## src/rtl/tof_shot_if.sv

```systemverilog
// Handshake bundle between system control / trigger chain and the time-of-flight shot timer.
// The master side drives enable and trigger; the slave side (the timer) returns pulse and result.
interface tof_shot_if #(
  parameter int CNT_W = 16
);
  logic             enable;
  logic             trigger;
  logic             fire;
  logic             window_open;
  logic             busy;
  logic [CNT_W-1:0] tof;
  logic             tof_valid;
  logic             timeout;

  modport master (
    output enable, trigger,
    input  fire, window_open, busy, tof, tof_valid, timeout
  );

  modport slave (
    input  enable, trigger,
    output fire, window_open, busy, tof, tof_valid, timeout
  );
endinterface

```

## src/rtl/tof_shot_timer.sv

```systemverilog
// Rangefinder transmit/timing block: fires periodic shots, blanks, listens for the first
// rising trigger edge and reports its shot index, or strobes timeout if the window closes.
module tof_shot_timer #(
  parameter int CNT_W    = 16,
  parameter int PERIOD   = 10000,
  parameter int FIRE_LEN = 4,
  parameter int BLANK    = 20,
  parameter int WINDOW   = 4000
) (
  input  logic     clk,
  input  logic     rst_n,
  tof_shot_if.slave bus
);

  typedef enum logic [2:0] {
    S_IDLE   = 3'd0,
    S_FIRE   = 3'd1,
    S_BLANK  = 3'd2,
    S_LISTEN = 3'd3,
    S_HOLD   = 3'd4
  } state_t;

  localparam logic [CNT_W-1:0] K_FIRE_LAST  = CNT_W'(FIRE_LEN - 1);
  localparam logic [CNT_W-1:0] K_BLANK_LAST = CNT_W'(BLANK - 1);
  localparam logic [CNT_W-1:0] K_WIN_LAST   = CNT_W'(WINDOW - 1);
  localparam logic [CNT_W-1:0] K_PER_LAST   = CNT_W'(PERIOD - 1);
  localparam bit               SKIP_BLANK   = (BLANK == FIRE_LEN);

  state_t           state, state_nxt;
  logic [CNT_W-1:0] k, k_nxt;
  logic             trig_d;
  logic             trig_edge;
  logic             hit, miss, shot_end;
  logic [CNT_W-1:0] tof_q;
  logic             tof_valid_q, timeout_q;

  assign trig_edge = bus.trigger & ~trig_d;
  assign shot_end  = (k == K_PER_LAST);

  always_comb begin
    state_nxt = state;
    hit       = 1'b0;
    miss      = 1'b0;
    k_nxt     = k + CNT_W'(1);
    unique case (state)
      S_IDLE:   if (bus.enable) state_nxt = S_FIRE;
      S_FIRE:   if (k == K_FIRE_LAST) state_nxt = SKIP_BLANK ? S_LISTEN : S_BLANK;
      S_BLANK:  if (k == K_BLANK_LAST) state_nxt = S_LISTEN;
      S_LISTEN: begin
        if (trig_edge) begin
          hit       = 1'b1;
          state_nxt = S_HOLD;
        end else if (k == K_WIN_LAST) begin
          miss      = 1'b1;
          state_nxt = S_HOLD;
        end
        // With WINDOW == PERIOD the listen phase runs right up to the shot boundary
        if (shot_end) state_nxt = bus.enable ? S_FIRE : S_IDLE;
      end
      S_HOLD:   if (shot_end) state_nxt = bus.enable ? S_FIRE : S_IDLE;
      default:  state_nxt = S_IDLE;
    endcase
    if (state_nxt == S_IDLE || (state_nxt == S_FIRE && state != S_FIRE)) k_nxt = '0;
  end

  always_ff @(posedge clk or negedge rst_n) begin
    if (!rst_n) begin
      state       <= S_IDLE;
      k           <= '0;
      trig_d      <= 1'b0;
      tof_q       <= '0;
      tof_valid_q <= 1'b0;
      timeout_q   <= 1'b0;
    end else begin
      state       <= state_nxt;
      k           <= k_nxt;
      trig_d      <= bus.trigger;
      tof_valid_q <= hit;
      timeout_q   <= miss;
      if (hit) tof_q <= k;
    end
  end

  assign bus.fire        = (state == S_FIRE);
  assign bus.window_open = (state == S_LISTEN);
  assign bus.busy        = (state != S_IDLE);
  assign bus.tof         = tof_q;
  assign bus.tof_valid   = tof_valid_q;
  assign bus.timeout     = timeout_q;

endmodule
```

## src/flat_wrapper.sv

```systemverilog
// flat-port wrapper written by rule: the top's interface ports become plain ports
module tof_shot_timer_flat 
#(
  parameter int CNT_W    = 16,
  parameter int PERIOD   = 10000,
  parameter int FIRE_LEN = 4,
  parameter int BLANK    = 20,
  parameter int WINDOW   = 4000
)
  (clk, rst_n, bus_enable, bus_trigger, bus_fire, bus_window_open, bus_busy, bus_tof, bus_tof_valid, bus_timeout);
  tof_shot_if #(.CNT_W(CNT_W)) bus_i ();
  input  logic clk;
  input  logic rst_n;
  input wire logic [$bits(bus_i.enable)-1:0] bus_enable;
  input wire logic [$bits(bus_i.trigger)-1:0] bus_trigger;
  output wire logic [$bits(bus_i.fire)-1:0] bus_fire;
  output wire logic [$bits(bus_i.window_open)-1:0] bus_window_open;
  output wire logic [$bits(bus_i.busy)-1:0] bus_busy;
  output wire logic [$bits(bus_i.tof)-1:0] bus_tof;
  output wire logic [$bits(bus_i.tof_valid)-1:0] bus_tof_valid;
  output wire logic [$bits(bus_i.timeout)-1:0] bus_timeout;
  assign bus_i.enable = bus_enable;
  assign bus_i.trigger = bus_trigger;
  assign bus_fire = bus_i.fire;
  assign bus_window_open = bus_i.window_open;
  assign bus_busy = bus_i.busy;
  assign bus_tof = bus_i.tof;
  assign bus_tof_valid = bus_i.tof_valid;
  assign bus_timeout = bus_i.timeout;
  tof_shot_timer #(.CNT_W(CNT_W), .PERIOD(PERIOD), .FIRE_LEN(FIRE_LEN), .BLANK(BLANK), .WINDOW(WINDOW)) u_core (.clk(clk), .rst_n(rst_n), .bus(bus_i));
endmodule
```

## config.mk

```make
export PLATFORM = ihp-sg13g2
export DESIGN_NAME = tof_shot_timer_flat
export DESIGN_NICKNAME = d
export VERILOG_FILES = /design/src/rtl/tof_shot_if.sv /design/src/rtl/tof_shot_timer.sv /design/src/flat_wrapper.sv
export SDC_FILE = /design/constraint.sdc
export NUM_CORES = 1
export LEC_CHECK = 0
export ABC_CLOCK_PERIOD_IN_PS = 1840
export BUFFER_PORTS_ARGS = -buffer_cell sg13g2_buf_1
export CORE_MARGIN = 35
export CORE_UTILIZATION = 57
export CTS_CLUSTER_DIAMETER = 40
export DETAILED_ROUTE_END_ITERATION = 12
export PLACE_DENSITY = 0.8
export SLEW_MARGIN = 10
export SYNTH_ARGS = -nofsm -noshare
export SYNTH_HDL_FRONTEND = slang
export SYNTH_SLANG_ARGS = --single-unit
```

## constraint.sdc

```tcl
create_clock -name clk -period 1.84 [get_ports clk]
set_clock_uncertainty 0.2 [all_clocks]
set_input_delay 0.092 -clock clk [delete_from_list [all_inputs] [get_ports clk]]
set_output_delay 0.092 -clock clk [all_outputs]
set_load 0.005 [all_outputs]
```

== Yosys cells after proc, flatten, opt, wreduce, memory -nomap -nowiden ==
Cells that the tools add are included.

* Add/sub/neg operators: 1
* Multipliers: 0
* Divide/modulo/power cells: 0
* $lt $le $gt $ge: 0
* Equal/unequal tests: 10
* Shifts and indexed selects: 0
* Multiplexer cells: 15
* Bitwise operators: 2
* Reduce and logical (&&, ||, !) cells: 5

{| class="wikitable"
|+ Operators with widths
! kind !! number
|-
| 3-bit two-way mux || 7
|-
| 16-bit by 1-bit adder with 16-bit output, second input constant || 1
|-
| 16-bit by 12-bit == test with 1-bit output, second input constant || 1
|-
| 16-bit by 14-bit == test with 1-bit output, second input constant || 1
|-
| 16-bit by 2-bit == test with 1-bit output, second input constant || 1
|-
| 16-bit by 5-bit == test with 1-bit output, second input constant || 1
|-
| 16-bit two-way mux || 1
|-
| 3-bit one-hot mux with 5 select lines || 1
|-
| 3-bit by 1-bit == test with 1-bit output, second input constant || 2
|-
| 3-bit by 2-bit == test with 1-bit output, second input constant || 2
|-
| 3-bit zero test || 2
|-
| 1-bit two-way mux || 6
|-
| 3-bit == test, second input constant || 1
|-
| 3-bit by 1-bit != test with 1-bit output, second input constant || 1
|-
| 3-bit nonzero test || 1
|-
| 1-bit bitwise AND || 1
|-
| 1-bit logical AND || 1
|-
| 1-bit logical OR || 1
|-
| 1-bit NOT || 1
|}

* Flip-flop bits (word level): 38
* Bits in latches: 0
* Memory bits (writable): 0
* Memory bits (read-only): 0
* Output and inout port bits: 21
* Memories kept: 0

== Longest topological paths before layout ==
Gate-level depths: netlist (run 1).

* Depth in word-level cells: 9
* Depth in mapped cells: 7
* Gate-level depth less buffers: 5

== Worst setup path before layout (run 1) ==
OpenSTA, ideal clock, no wires.

* Path type: reg-to-reg
* From: reg u_core.k[0]
* To: reg u_core.k[12]
* Library setup time: 120 ps
* Data arrival time: 1,091 ps
* Slack: 429 ps
* Cell stages (with the launch flop): 8
* Path buffers: 2
* Period minus slack after synthesis: 1,411 ps
* Path through: dfrbpq_1 and4_1 buf_8 and4_1 nand4_1 a21oi_2 buf_8 nor2_2

* Word-level cells in the longest chain between the ends: 9

{| class="wikitable"
|+ RTL lines
! item !! line !! text
|-
| from (decl) || tof_shot_timer.sv:30 || <nowiki>logic [CNT_W-1:0] k, k_nxt;</nowiki>
|-
| from (signal assigned) || tof_shot_timer.sv:76 || <nowiki>k <= k_nxt;</nowiki>
|-
| 16-bit by 12-bit == test with 1-bit output || tof_shot_timer.sv:53 || <nowiki>end else if (k == K_WIN_LAST) begin</nowiki>
|-
| 3-bit two-way mux || tof_shot_timer.sv:53 ||
|-
| 3-bit two-way mux || tof_shot_timer.sv:50 || <nowiki>if (trig_edge) begin</nowiki>
|-
| 3-bit two-way mux || tof_shot_timer.sv:58 || <nowiki>if (shot_end) state_nxt = bus.enable ? S_FIRE : S_IDLE;</nowiki>
|-
| 3-bit one-hot mux with 5 select lines || tof_shot_timer.sv:45 || <nowiki>unique case (state)</nowiki>
|-
| 3-bit by 1-bit == test with 1-bit output || tof_shot_timer.sv:63 || <nowiki>if (state_nxt == S_IDLE || (state_nxt == S_FIRE && state != S_FIRE)) k_nxt = '0;</nowiki>
|-
| 1-bit logical AND || tof_shot_timer.sv:63 ||
|-
| 1-bit logical OR || tof_shot_timer.sv:63 ||
|-
| 16-bit two-way mux (*) || tof_shot_timer.sv:63 ||
|-
| via u_core.k_nxt[12] || tof_shot_timer.sv:30 ||
|}

The timed path passes the listed nets; every way through them passes the cells marked *.
A chain may end at the register's enable or synchronous reset.

== Worst setup path after layout (run 1) ==
* From: reg u_core.k[0]
* To: reg u_core.k[3]

The elaborated chain is that of the path after synthesis.

==> key figures, run 1 <==
Yosys
  – Dominant cell type by area after synthesis: dfrbpq_1
  – Post-synthesis cell count: 161
  – Distinct cell type count after synthesis: 27
  – Syn_area_per_cell: 20.3 um2
  – Seq/Total Area, Yosys: 0.568
  – Ranking of synthesized cells by area: dfrbpq_1 57%, mux2_1 8.3%, xor2_1 3.5%
  – Top cell type's share of synthesized area: 0.568
  – Ys Warns: 1
  – Flops & latches, synth: 38
  – Synth Cell Area: 0.00327 mm2
  – Mapped Nets: 165

Timing
  – Max-fanout violation count: 0
  – Final worst slack: 0.233 ns
  – Max-slew headroom: 0.885
  – Fin crit share: 0.874
  – Period minus WS final: 1.61 ns
  – Fmax: 0.622 GHz
  – Worst slew pin tran: 0.288 ns
  – Setup_tns: 0 ns
  – RSZ-0062 raised after global routing: no
  – Hold Vio Cnt, Final: 0
  – Setup violators final: 0
  – Max Slew Vio Count: 0

Die
  – IO Count: 25
  – Initial cell density of the core: 0.605
  – Core box area: 0.00541 mm2
  – Die ar.: 0.0213 mm2
  – Num rows: 19
  – Die X: 146 um
  – TAP cells: 0
  – Die height: 146 um

Power and ir drop
  – P_leak: 132 nW
  – Power Dens Cells: 544 mW/mm2
  – Post-layout power: 1.97 mW
  – Max rail drop VDD: 0.00759 V

Clock tree
  – CTS resizes: 0
  – CTS tree: done
  – Num Clock Sinks: 38
  – Root Buffer: buf_4
  – Clk pin slew, worst setup/hold paths: 0.04 ns
  – Total CTS buffers: 9
  – Hold buffers post-CTS: 2
  – # H-tree levels: 3
  – Clk Latency, worst-skew pair: 0.23 ns
  – # Post-CTS Setup Buffers: 0
  – Clk buf depth: 2

Detailed routing
  – Detailed-routed wire length on Metal3: 2.41 mm
  – Drc violations: 0
  – First drt pass iteration count: 4
  – Iter 0 DRT Violations: 81
  – Antenna viol nets, final: 0
  – Vias per cell: 6.40
  – Final WL: 5.72 mm
  – Via count: 1299
  – Routed wl Metal4: 154 um
  – Drt wl/cell: 28.2 um
  – Metal2 WL: 3.16 mm

Worst setup path
  – Critical path data arrival time: 1.51 ns
  – Reg2reg path depth: 6
  – CP Data Required Time: 1.74 ns
  – Crit start category: flop
  – Largest fanout on the critical path: 8
  – Critical path buffers and inverters: 1
  – CP top delay family: simple AND/OR/NAND/NOR gates
  – Crit-path slowest cell: dfrbpq_1
  – Crit path top cell by count: and4_1
  – Crit. End Element: flop
  – Worst path cell trace: and4_1 -> and4_1 -> nand4_1 -> a21oi_2 -> buf_1 -> nor2_1
  – Critical path class: flop to flop
  – WP depth: 6
  – Slowest stage delay, CP: 0.28 ns

Place
  – RD Place Congestion: 0.508
  – PortBufs: 24
  – Placement-stage worst setup slack: 0.244 ns
  – Placed instance area: 0.00344 mm2
  – Detailed Place HPWL: 4.32 mm

Finish
  – Growth of design area from synthesis to finish: 10.4%
  – Fraction of layout cells with a size suffix above 1: 0.118
  – Reg area: 0.00186 mm2
  – Most common cell after layout, fill and taps aside: dfrbpq_1
  – Commonest non-fill, non-tap cells in the layout: 38 x dfrbpq_1, 32 x buf_1, 15 x mux2_1, 14 x nor2_1, 10 x nor2_2
  – Fillers: 250
  – Multi-input gate area: 0.00129 mm2
  – Inserted Diodes: 0
  – Design Area, Final: 0.00361 mm2
  – Final-stage net count: 207

Run status
  – Status: finished clean

GRT
  – Largest net degree at the start of global routing: 9
  – Initial antenna violation count: 0
  – All-Layer GR Usage: 0.0379
  – Number of global-route vias before repair: 1315
  – First-pass GRT wire length: 8.86 mm
  – Overflow after GRT: 0

Worst hold path
  – HP Class: primary input to async pin

Job
  – # Max-Cap Violations: 0
[cells in the mapped netlist, drive strengths merged]
cell type,number
nand4,9
and4,2
inv,6
dfrbpq,38
o21ai,4
nand3,5
nor3,5
or4,2
and3,2
and2,2
a21oi,5
nand2,8
nor4,4
buf,6
or3,3
xor2,8
nand2b,1
xnor2,7
nand3b,1
mux2,16
nor2b,3
nor2,24
[registers in the layout, indices dropped and copies added (netlist names)]
signal	count
u_core.k	16
u_core.state	3
u_core.bus.tof	16
u_core.bus.timeout	1
u_core.bus.tof_valid	1
u_core.trig_d	1
[metal layers]
metal	vias up	track usage	share of wire
Metal4	0	0	0.027
Metal1	673	-	-
Metal5	-	0	0
Metal3	36	0.0572	0.42
Metal2	590	0.0982	0.55
[metrics by stage]
stage,util,std cells,hold WS [ns]
3_3_place_gp,0.636,190,-0.0123
6_report,0.668,203,0.0429
5_1_grt,0.668,203,0.0391
4_1_cts,0.668,203,0.0404
2_1_floorplan,-,161,-0.0758
3_5_place_dp,0.636,190,-0.00309
[path summary, 6_finish.rpt]
| kind | end | start | slack (ns) |
|---|---|---|---|
| setup / recovery | u_core.k[3] | u_core.k[0] | 0.23 |
| hold / removal | u_core.bus.tof[13] | rst_n | 0.04 |
| setup reg to reg | u_core.k[3] | u_core.k[0] | 0.23 |
| hold reg to reg | u_core.bus.tof[14] | u_core.bus.tof[14] | 0.12 |
| max in group asynchronous | u_core.state[1] | rst_n | 0.93 |
| min in group clk | u_core.bus.tof[14] | u_core.bus.tof[14] | 0.12 |
[cell families after synthesis]
kind of cell / Yosys count / share of synthesized area
AO/OA/AOI/OAI: 9 / 0.0266
XOR/XNOR: 15 / 0.0665
buffers and inverters: 12 / 0.0388
flip-flops: 38 / 0.568
multiplexers: 16 / 0.0892
AND/OR/NAND/NOR: 71 / 0.211
[cell type report]
cell class                 instances  area share
inverter                           6     0.00904
clock buffer                       9      0.0361
multi-input combinational        111       0.356
timing repair buffer              37      0.0808
sequential                        38       0.515
clock inverter                     2     0.00301
[where the power goes]
group / internal [mW] / switching [mW]
Clock: 0.182 / 0.186
Sequential: 1.24 / 0.0705
Combinational: 0.128 / 0.161
Note: power is estimated with default switching activity, not from simulation.
==> inputs of run 2 (changes only) <==
--- a/config.mk
+++ b/config.mk
@@ -11,7 +11,7 @@
 export CORE_UTILIZATION = 57
 export CTS_CLUSTER_DIAMETER = 40
 export DETAILED_ROUTE_END_ITERATION = 12
-export PLACE_DENSITY = 0.8
+export PLACE_DENSITY = 0.83
 export SLEW_MARGIN = 10
 export SYNTH_ARGS = -nofsm -noshare
 export SYNTH_HDL_FRONTEND = slang
==> key figures, run 2 (synthesis results as in run 1) <==
Run status
  – Status: finished clean

Finish
  – Growth of design area from synthesis to finish: 10.7%
  – Most common cell after layout, fill and taps aside: dfrbpq_1
  – Design Area, Final: 0.00363 mm2
  – Final core utilization: 0.670
  – Commonest non-fill, non-tap cells in the layout: 38 x dfrbpq_1, 35 x buf_1, 15 x mux2_1, 14 x nor2_1, 10 x nor2_2
  – Reg area: 0.00186 mm2
  – Fraction of layout cells with a size suffix above 1: 0.112
  – Final-stage net count: 209
  – Inserted Diodes: 0
  – Fillers: 240
  – Multi-input gate area: 0.00129 mm2

Worst setup path
  – Reg2reg end: u_core.k[15]
  – Reg2reg start: u_core.k[0]
  – Reg2reg path depth: 6
  – Crit-path slowest cell: dfrbpq_1
  – Critical path class: flop to flop
  – Largest fanout on the critical path: 8
  – Slowest stage delay, CP: 0.27 ns
  – Reg2Reg Setup Slack: 0.25 ns
  – Worst path cell trace: and4_1 -> and4_1 -> nand4_1 -> a21oi_2 -> buf_1 -> nor2_1
  – Crit path top cell by count: and4_1
  – Crit start category: flop
  – CP top delay family: simple AND/OR/NAND/NOR gates
  – Critical path buffers and inverters: 1
  – CP Data Required Time: 1.74 ns
  – Crit. End Element: flop
  – Critical path data arrival time: 1.49 ns

Clock tree
  – Num Clock Sinks: 38
  – Total CTS buffers: 9
  – Clk pin slew, worst setup/hold paths: 0.04 ns
  – Root Buffer: buf_4
  – CTS resizes: 0
  – # H-tree levels: 3
  – Clk buf depth: 2
  – Clk Latency, worst-skew pair: 0.22 ns
  – CTS tree: done

Detailed routing
  – Metal2 WL: 2.95 mm
  – First drt pass iteration count: 4
  – Iter 0 DRT Violations: 67
  – Drt wl/cell: 27.2 um
  – Final WL: 5.57 mm
  – Routed wl Metal4: 171 um
  – Vias per cell: 6.49
  – Antenna viol nets, final: 0
  – Via count: 1330
  – Detailed-routed wire length on Metal3: 2.44 mm
  – Drc violations: 0

Timing
  – Max-fanout violation count: 0
  – Max Slew Vio Count: 0
  – Setup_tns: 0 ns
  – Fmax: 0.629 GHz
  – Max-slew headroom: 0.878
  – Period minus WS final: 1.59 ns
  – Final worst slack: 0.249 ns
  – RSZ-0062 raised after global routing: no
  – Hold Vio Cnt, Final: 0
  – Setup violators final: 0
  – Worst slew pin tran: 0.305 ns
  – Fin crit share: 0.865

GRT
  – Largest net degree at the start of global routing: 9
  – All-Layer GR Usage: 0.0358
  – First-pass GRT wire length: 8.62 mm
  – Overflow after GRT: 0
  – Number of global-route vias before repair: 1284
  – Initial antenna violation count: 0

Die
  – Num rows: 19
  – TAP cells: 0
  – Die X: 146 um
  – IO Count: 25
  – Die height: 146 um
  – Die ar.: 0.0213 mm2
  – Initial cell density of the core: 0.605
  – Core box area: 0.00541 mm2

Place
  – Detailed Place HPWL: 4.40 mm
  – RD Place Congestion: 0.508
  – Placed instance area: 0.00345 mm2
  – Placement-stage worst setup slack: 0.278 ns
  – PortBufs: 24

Power and ir drop
  – Max rail drop VDD: 0.00500 V
  – P_leak: 135 nW
  – Power Dens Cells: 542 mW/mm2

Worst hold path
  – HP Class: primary input to async pin

Job
  – # Max-Cap Violations: 0
[run 2: changes by cell type in the layout (fill, tap and decap cells not counted)]
cell   change
buf_2      -1
buf_1      +3
[run 2: power by group]
| part | total [mW] | switching, mW | internal, mW |
|---|---|---|---|
| clock network | 0.361 | 0.179 | 0.182 |
| logic | 0.295 | 0.166 | 0.128 |
| registers | 1.31 | 0.0703 | 1.24 |
[run 2: per-stage QoR]
stage	hold slack, ns	std cells	total power [mW]
final	0.0416	205	1.96
after global placement	-0.00854	192	1.60
after detailed placement	-0.0144	192	1.62
after global routing	0.0639	205	2.04
after floorplan	-0.0758	161	1.52
after CTS	0.0523	205	1.98
[run 2: layout make-up]
type                    instances  area share
clock buffers                   9      0.0360
clock inverters                 2     0.00300
inverters                       6     0.00900
multi-input cells             111       0.355
flip-flops and latches         38       0.513
repair buffers                 39      0.0840
[run 2: worst max-delay path by stage]
stage	startpoint	to	slack, ns	depth (start not counted)
6_report	u_core.k[0]	u_core.k[15]	0.25	6
5_1_grt	u_core.k[0]	u_core.k[2]	0.15	6
4_1_cts	u_core.k[0]	u_core.k[2]	0.26	6
3_5_place_dp	u_core.k[0]	u_core.k[5]	0.28	6
3_3_place_gp	u_core.state[0]	u_core.bus.tof[2]	0.32	4
2_1_floorplan	u_core.k[0]	u_core.k[12]	0.43	7
[run 2: routing by layer]
metal   share of wire  track usage  vias to the layer above
Metal1              -            -                      676
Metal2           0.53       0.0891                      610
Metal3           0.44       0.0572                       41
Metal4          0.031            0                        3
Metal5         0.0020            0                        -
[run 2: repair_timing]
| action | in CTS | in global routing |
|---|---|---|
| setup buffers | 0 | 0 |
| endpoints found under the hold margin | 3 | 0 |
| hold buffers | 2 | 0 |
==> inputs of run 3 (changes only) <==
--- a/config.mk
+++ b/config.mk
@@ -11,6 +11,7 @@
 export CORE_UTILIZATION = 57
 export CTS_CLUSTER_DIAMETER = 40
 export DETAILED_ROUTE_END_ITERATION = 12
+export MAX_ROUTING_LAYER = Metal4
 export PLACE_DENSITY = 0.83
 export SLEW_MARGIN = 10
 export SYNTH_ARGS = -nofsm -noshare
==> key figures, run 3 (synthesis results as in run 1) <==
Worst hold path
  – HP Class: primary input to async pin

Clock tree
  – # Post-CTS Setup Buffers: 0
  – CTS tree: done
  – Total CTS buffers: 9
  – Clk pin slew, worst setup/hold paths: 0.04 ns
  – # H-tree levels: 3
  – Clk buf depth: 2
  – Root Buffer: buf_4
  – Num Clock Sinks: 38
  – Clk Latency, worst-skew pair: 0.22 ns

Place
  – PortBufs: 24
  – Detailed Place HPWL: 4.40 mm
  – RD Place Congestion: 0.618
  – Placement-stage worst setup slack: 0.278 ns

Worst setup path
  – Critical path class: flop to flop
  – Crit path top cell by count: and4_1
  – WP depth: 6
  – Crit-path slowest cell: dfrbpq_1
  – CP top delay family: simple AND/OR/NAND/NOR gates
  – CP Data Required Time: 1.74 ns
  – Reg2reg path depth: 6
  – Setup crit end: u_core.k[15]
  – Largest fanout on the critical path: 8
  – Crit path from: u_core.k[0]
  – Reg2reg start: u_core.k[0]
  – Crit start category: flop
  – Critical path data arrival time: 1.49 ns
  – Worst path cell trace: and4_1 -> and4_1 -> nand4_1 -> a21oi_2 -> buf_1 -> nor2_1
  – Slowest stage delay, CP: 0.27 ns
  – Critical path buffers and inverters: 1
  – Reg2reg end: u_core.k[15]
  – Crit. End Element: flop
  – Reg2Reg Setup Slack: 0.25 ns

Die
  – IO Count: 25
  – Initial cell density of the core: 0.605
  – Die X: 146 um
  – Core box area: 0.00541 mm2
  – Die height: 146 um
  – Num rows: 19
  – Die ar.: 0.0213 mm2
  – TAP cells: 0

Finish
  – Growth of design area from synthesis to finish: 10.7%
  – Inserted Diodes: 0
  – Final-stage net count: 209
  – Fraction of layout cells with a size suffix above 1: 0.112
  – Commonest non-fill, non-tap cells in the layout: 38 x dfrbpq_1, 35 x buf_1, 15 x mux2_1, 14 x nor2_1, 10 x nor2_2
  – Fillers: 240
  – Most common cell after layout, fill and taps aside: dfrbpq_1

Timing
  – Max-fanout violation count: 0
  – Final worst slack: 0.252 ns
  – Fin crit share: 0.863
  – Setup_tns: 0 ns
  – RSZ-0062 raised after global routing: no
  – Fmax: 0.630 GHz
  – Hold Vio Cnt, Final: 0
  – Max Slew Vio Count: 0
  – Worst slew pin tran: 0.300 ns
  – Max-slew headroom: 0.880
  – Worst hold slack: 0.0514 ns
  – Setup violators final: 0
  – Period minus WS final: 1.59 ns

Detailed routing
  – Drt wl/cell: 27.0 um
  – Antenna viol nets, final: 0
  – Detailed-routed wire length on Metal3: 2.44 mm
  – Metal2 WL: 2.97 mm
  – Final WL: 5.54 mm
  – First drt pass iteration count: 4
  – Via count: 1306
  – Routed wl Metal4: 121 um
  – Iter 0 DRT Violations: 56
  – Top Layer Used: Metal4
  – Drc violations: 0
  – Vias per cell: 6.37

GRT
  – Largest net degree at the start of global routing: 9
  – Initial antenna violation count: 0
  – All-Layer GR Usage: 0.0493
  – Number of global-route vias before repair: 1294
  – Overflow after GRT: 0
  – First-pass GRT wire length: 8.61 mm

Power and ir drop
  – Power Dens Cells: 541 mW/mm2
  – Switching part of the total: 0.211
  – Sequential Power Share: 0.667
  – Max rail drop VDD: 0.00504 V
  – P_leak: 135 nW
  – Clk pwr share: 0.183
  – Comb power frac: 0.150
  – Switching power: 414 uW
  – Pint: 1.55 mW

Job
  – # Max-Cap Violations: 0

Run status
  – Status: finished clean
-- run 3: cell type report --
class | count | area (um2) | share of cell area
clock inverters | 2 | 10.9 | 0.00300
inverters | 6 | 32.7 | 0.00900
clock buffers | 9 | 131 | 0.0360
repair buffers | 39 | 305 | 0.0840
multi-input cells | 111 | 1290 | 0.355
flip-flops and latches | 38 | 1860 | 0.513
-- run 3: stage by stage --
stage,power [mW],util,cell area [um2],instances
after floorplan,1.52,-,3270,161
after global placement,1.60,0.638,3450,192
after detailed placement,1.62,0.638,3450,192
after CTS,1.98,0.670,3630,205
after global routing,2.04,0.670,3630,205
final,1.96,0.670,3630,205
-- run 3: how the worst min path moves through the flow --
stage,startpoint,endpoint,slack (ns),depth (start not counted)
floorplan,bus_trigger,u_core.trig_d,-0.08,0
detailed placement,bus_trigger,u_core.trig_d,-0.01,1
global placement,bus_trigger,u_core.trig_d,-0.009,1
CTS,rst_n,u_core.bus.tof[15],0.05,2
global route,rst_n,u_core.bus.tof[15],0.06,2
finish,rst_n,u_core.bus.tof[15],0.05,2
-- run 3: worst reg2reg max path, stage delays in order, from the launching register on --
cell and delay [ns]:
dfrbpq_1 0.27, and4_1 0.26, and4_1 0.19, nand4_1 0.16
a21oi_2 0.10, buf_1 0.21, nor2_1 0.08
-- run 3: layer usage --
layer	vias to the layer above	GRT usage
Metal3	27	0.0572
Metal5	-	-
Metal4	0	0
Metal1	676	-
Metal2	603	0.0887
-- run 3: power groups by stage --
| stage | combinational (mW) | clock, mW | sequential [mW] |
|---|---|---|---|
| 6_report | 0.295 | 0.359 | 1.31 |
| 5_1_grt | 0.330 | 0.398 | 1.31 |
| 4_1_cts | 0.303 | 0.370 | 1.31 |
| 3_5_place_dp | 0.296 | 0 | 1.32 |
| 3_3_place_gp | 0.286 | 0 | 1.31 |
| 2_1_floorplan | 0.218 | 0 | 1.30 |
-- run 3: repair_timing --
action | CTS | global route
hold buffers | 2 | 0
hold endpoints to repair | 3 | 0
resized for setup | 0 | 0
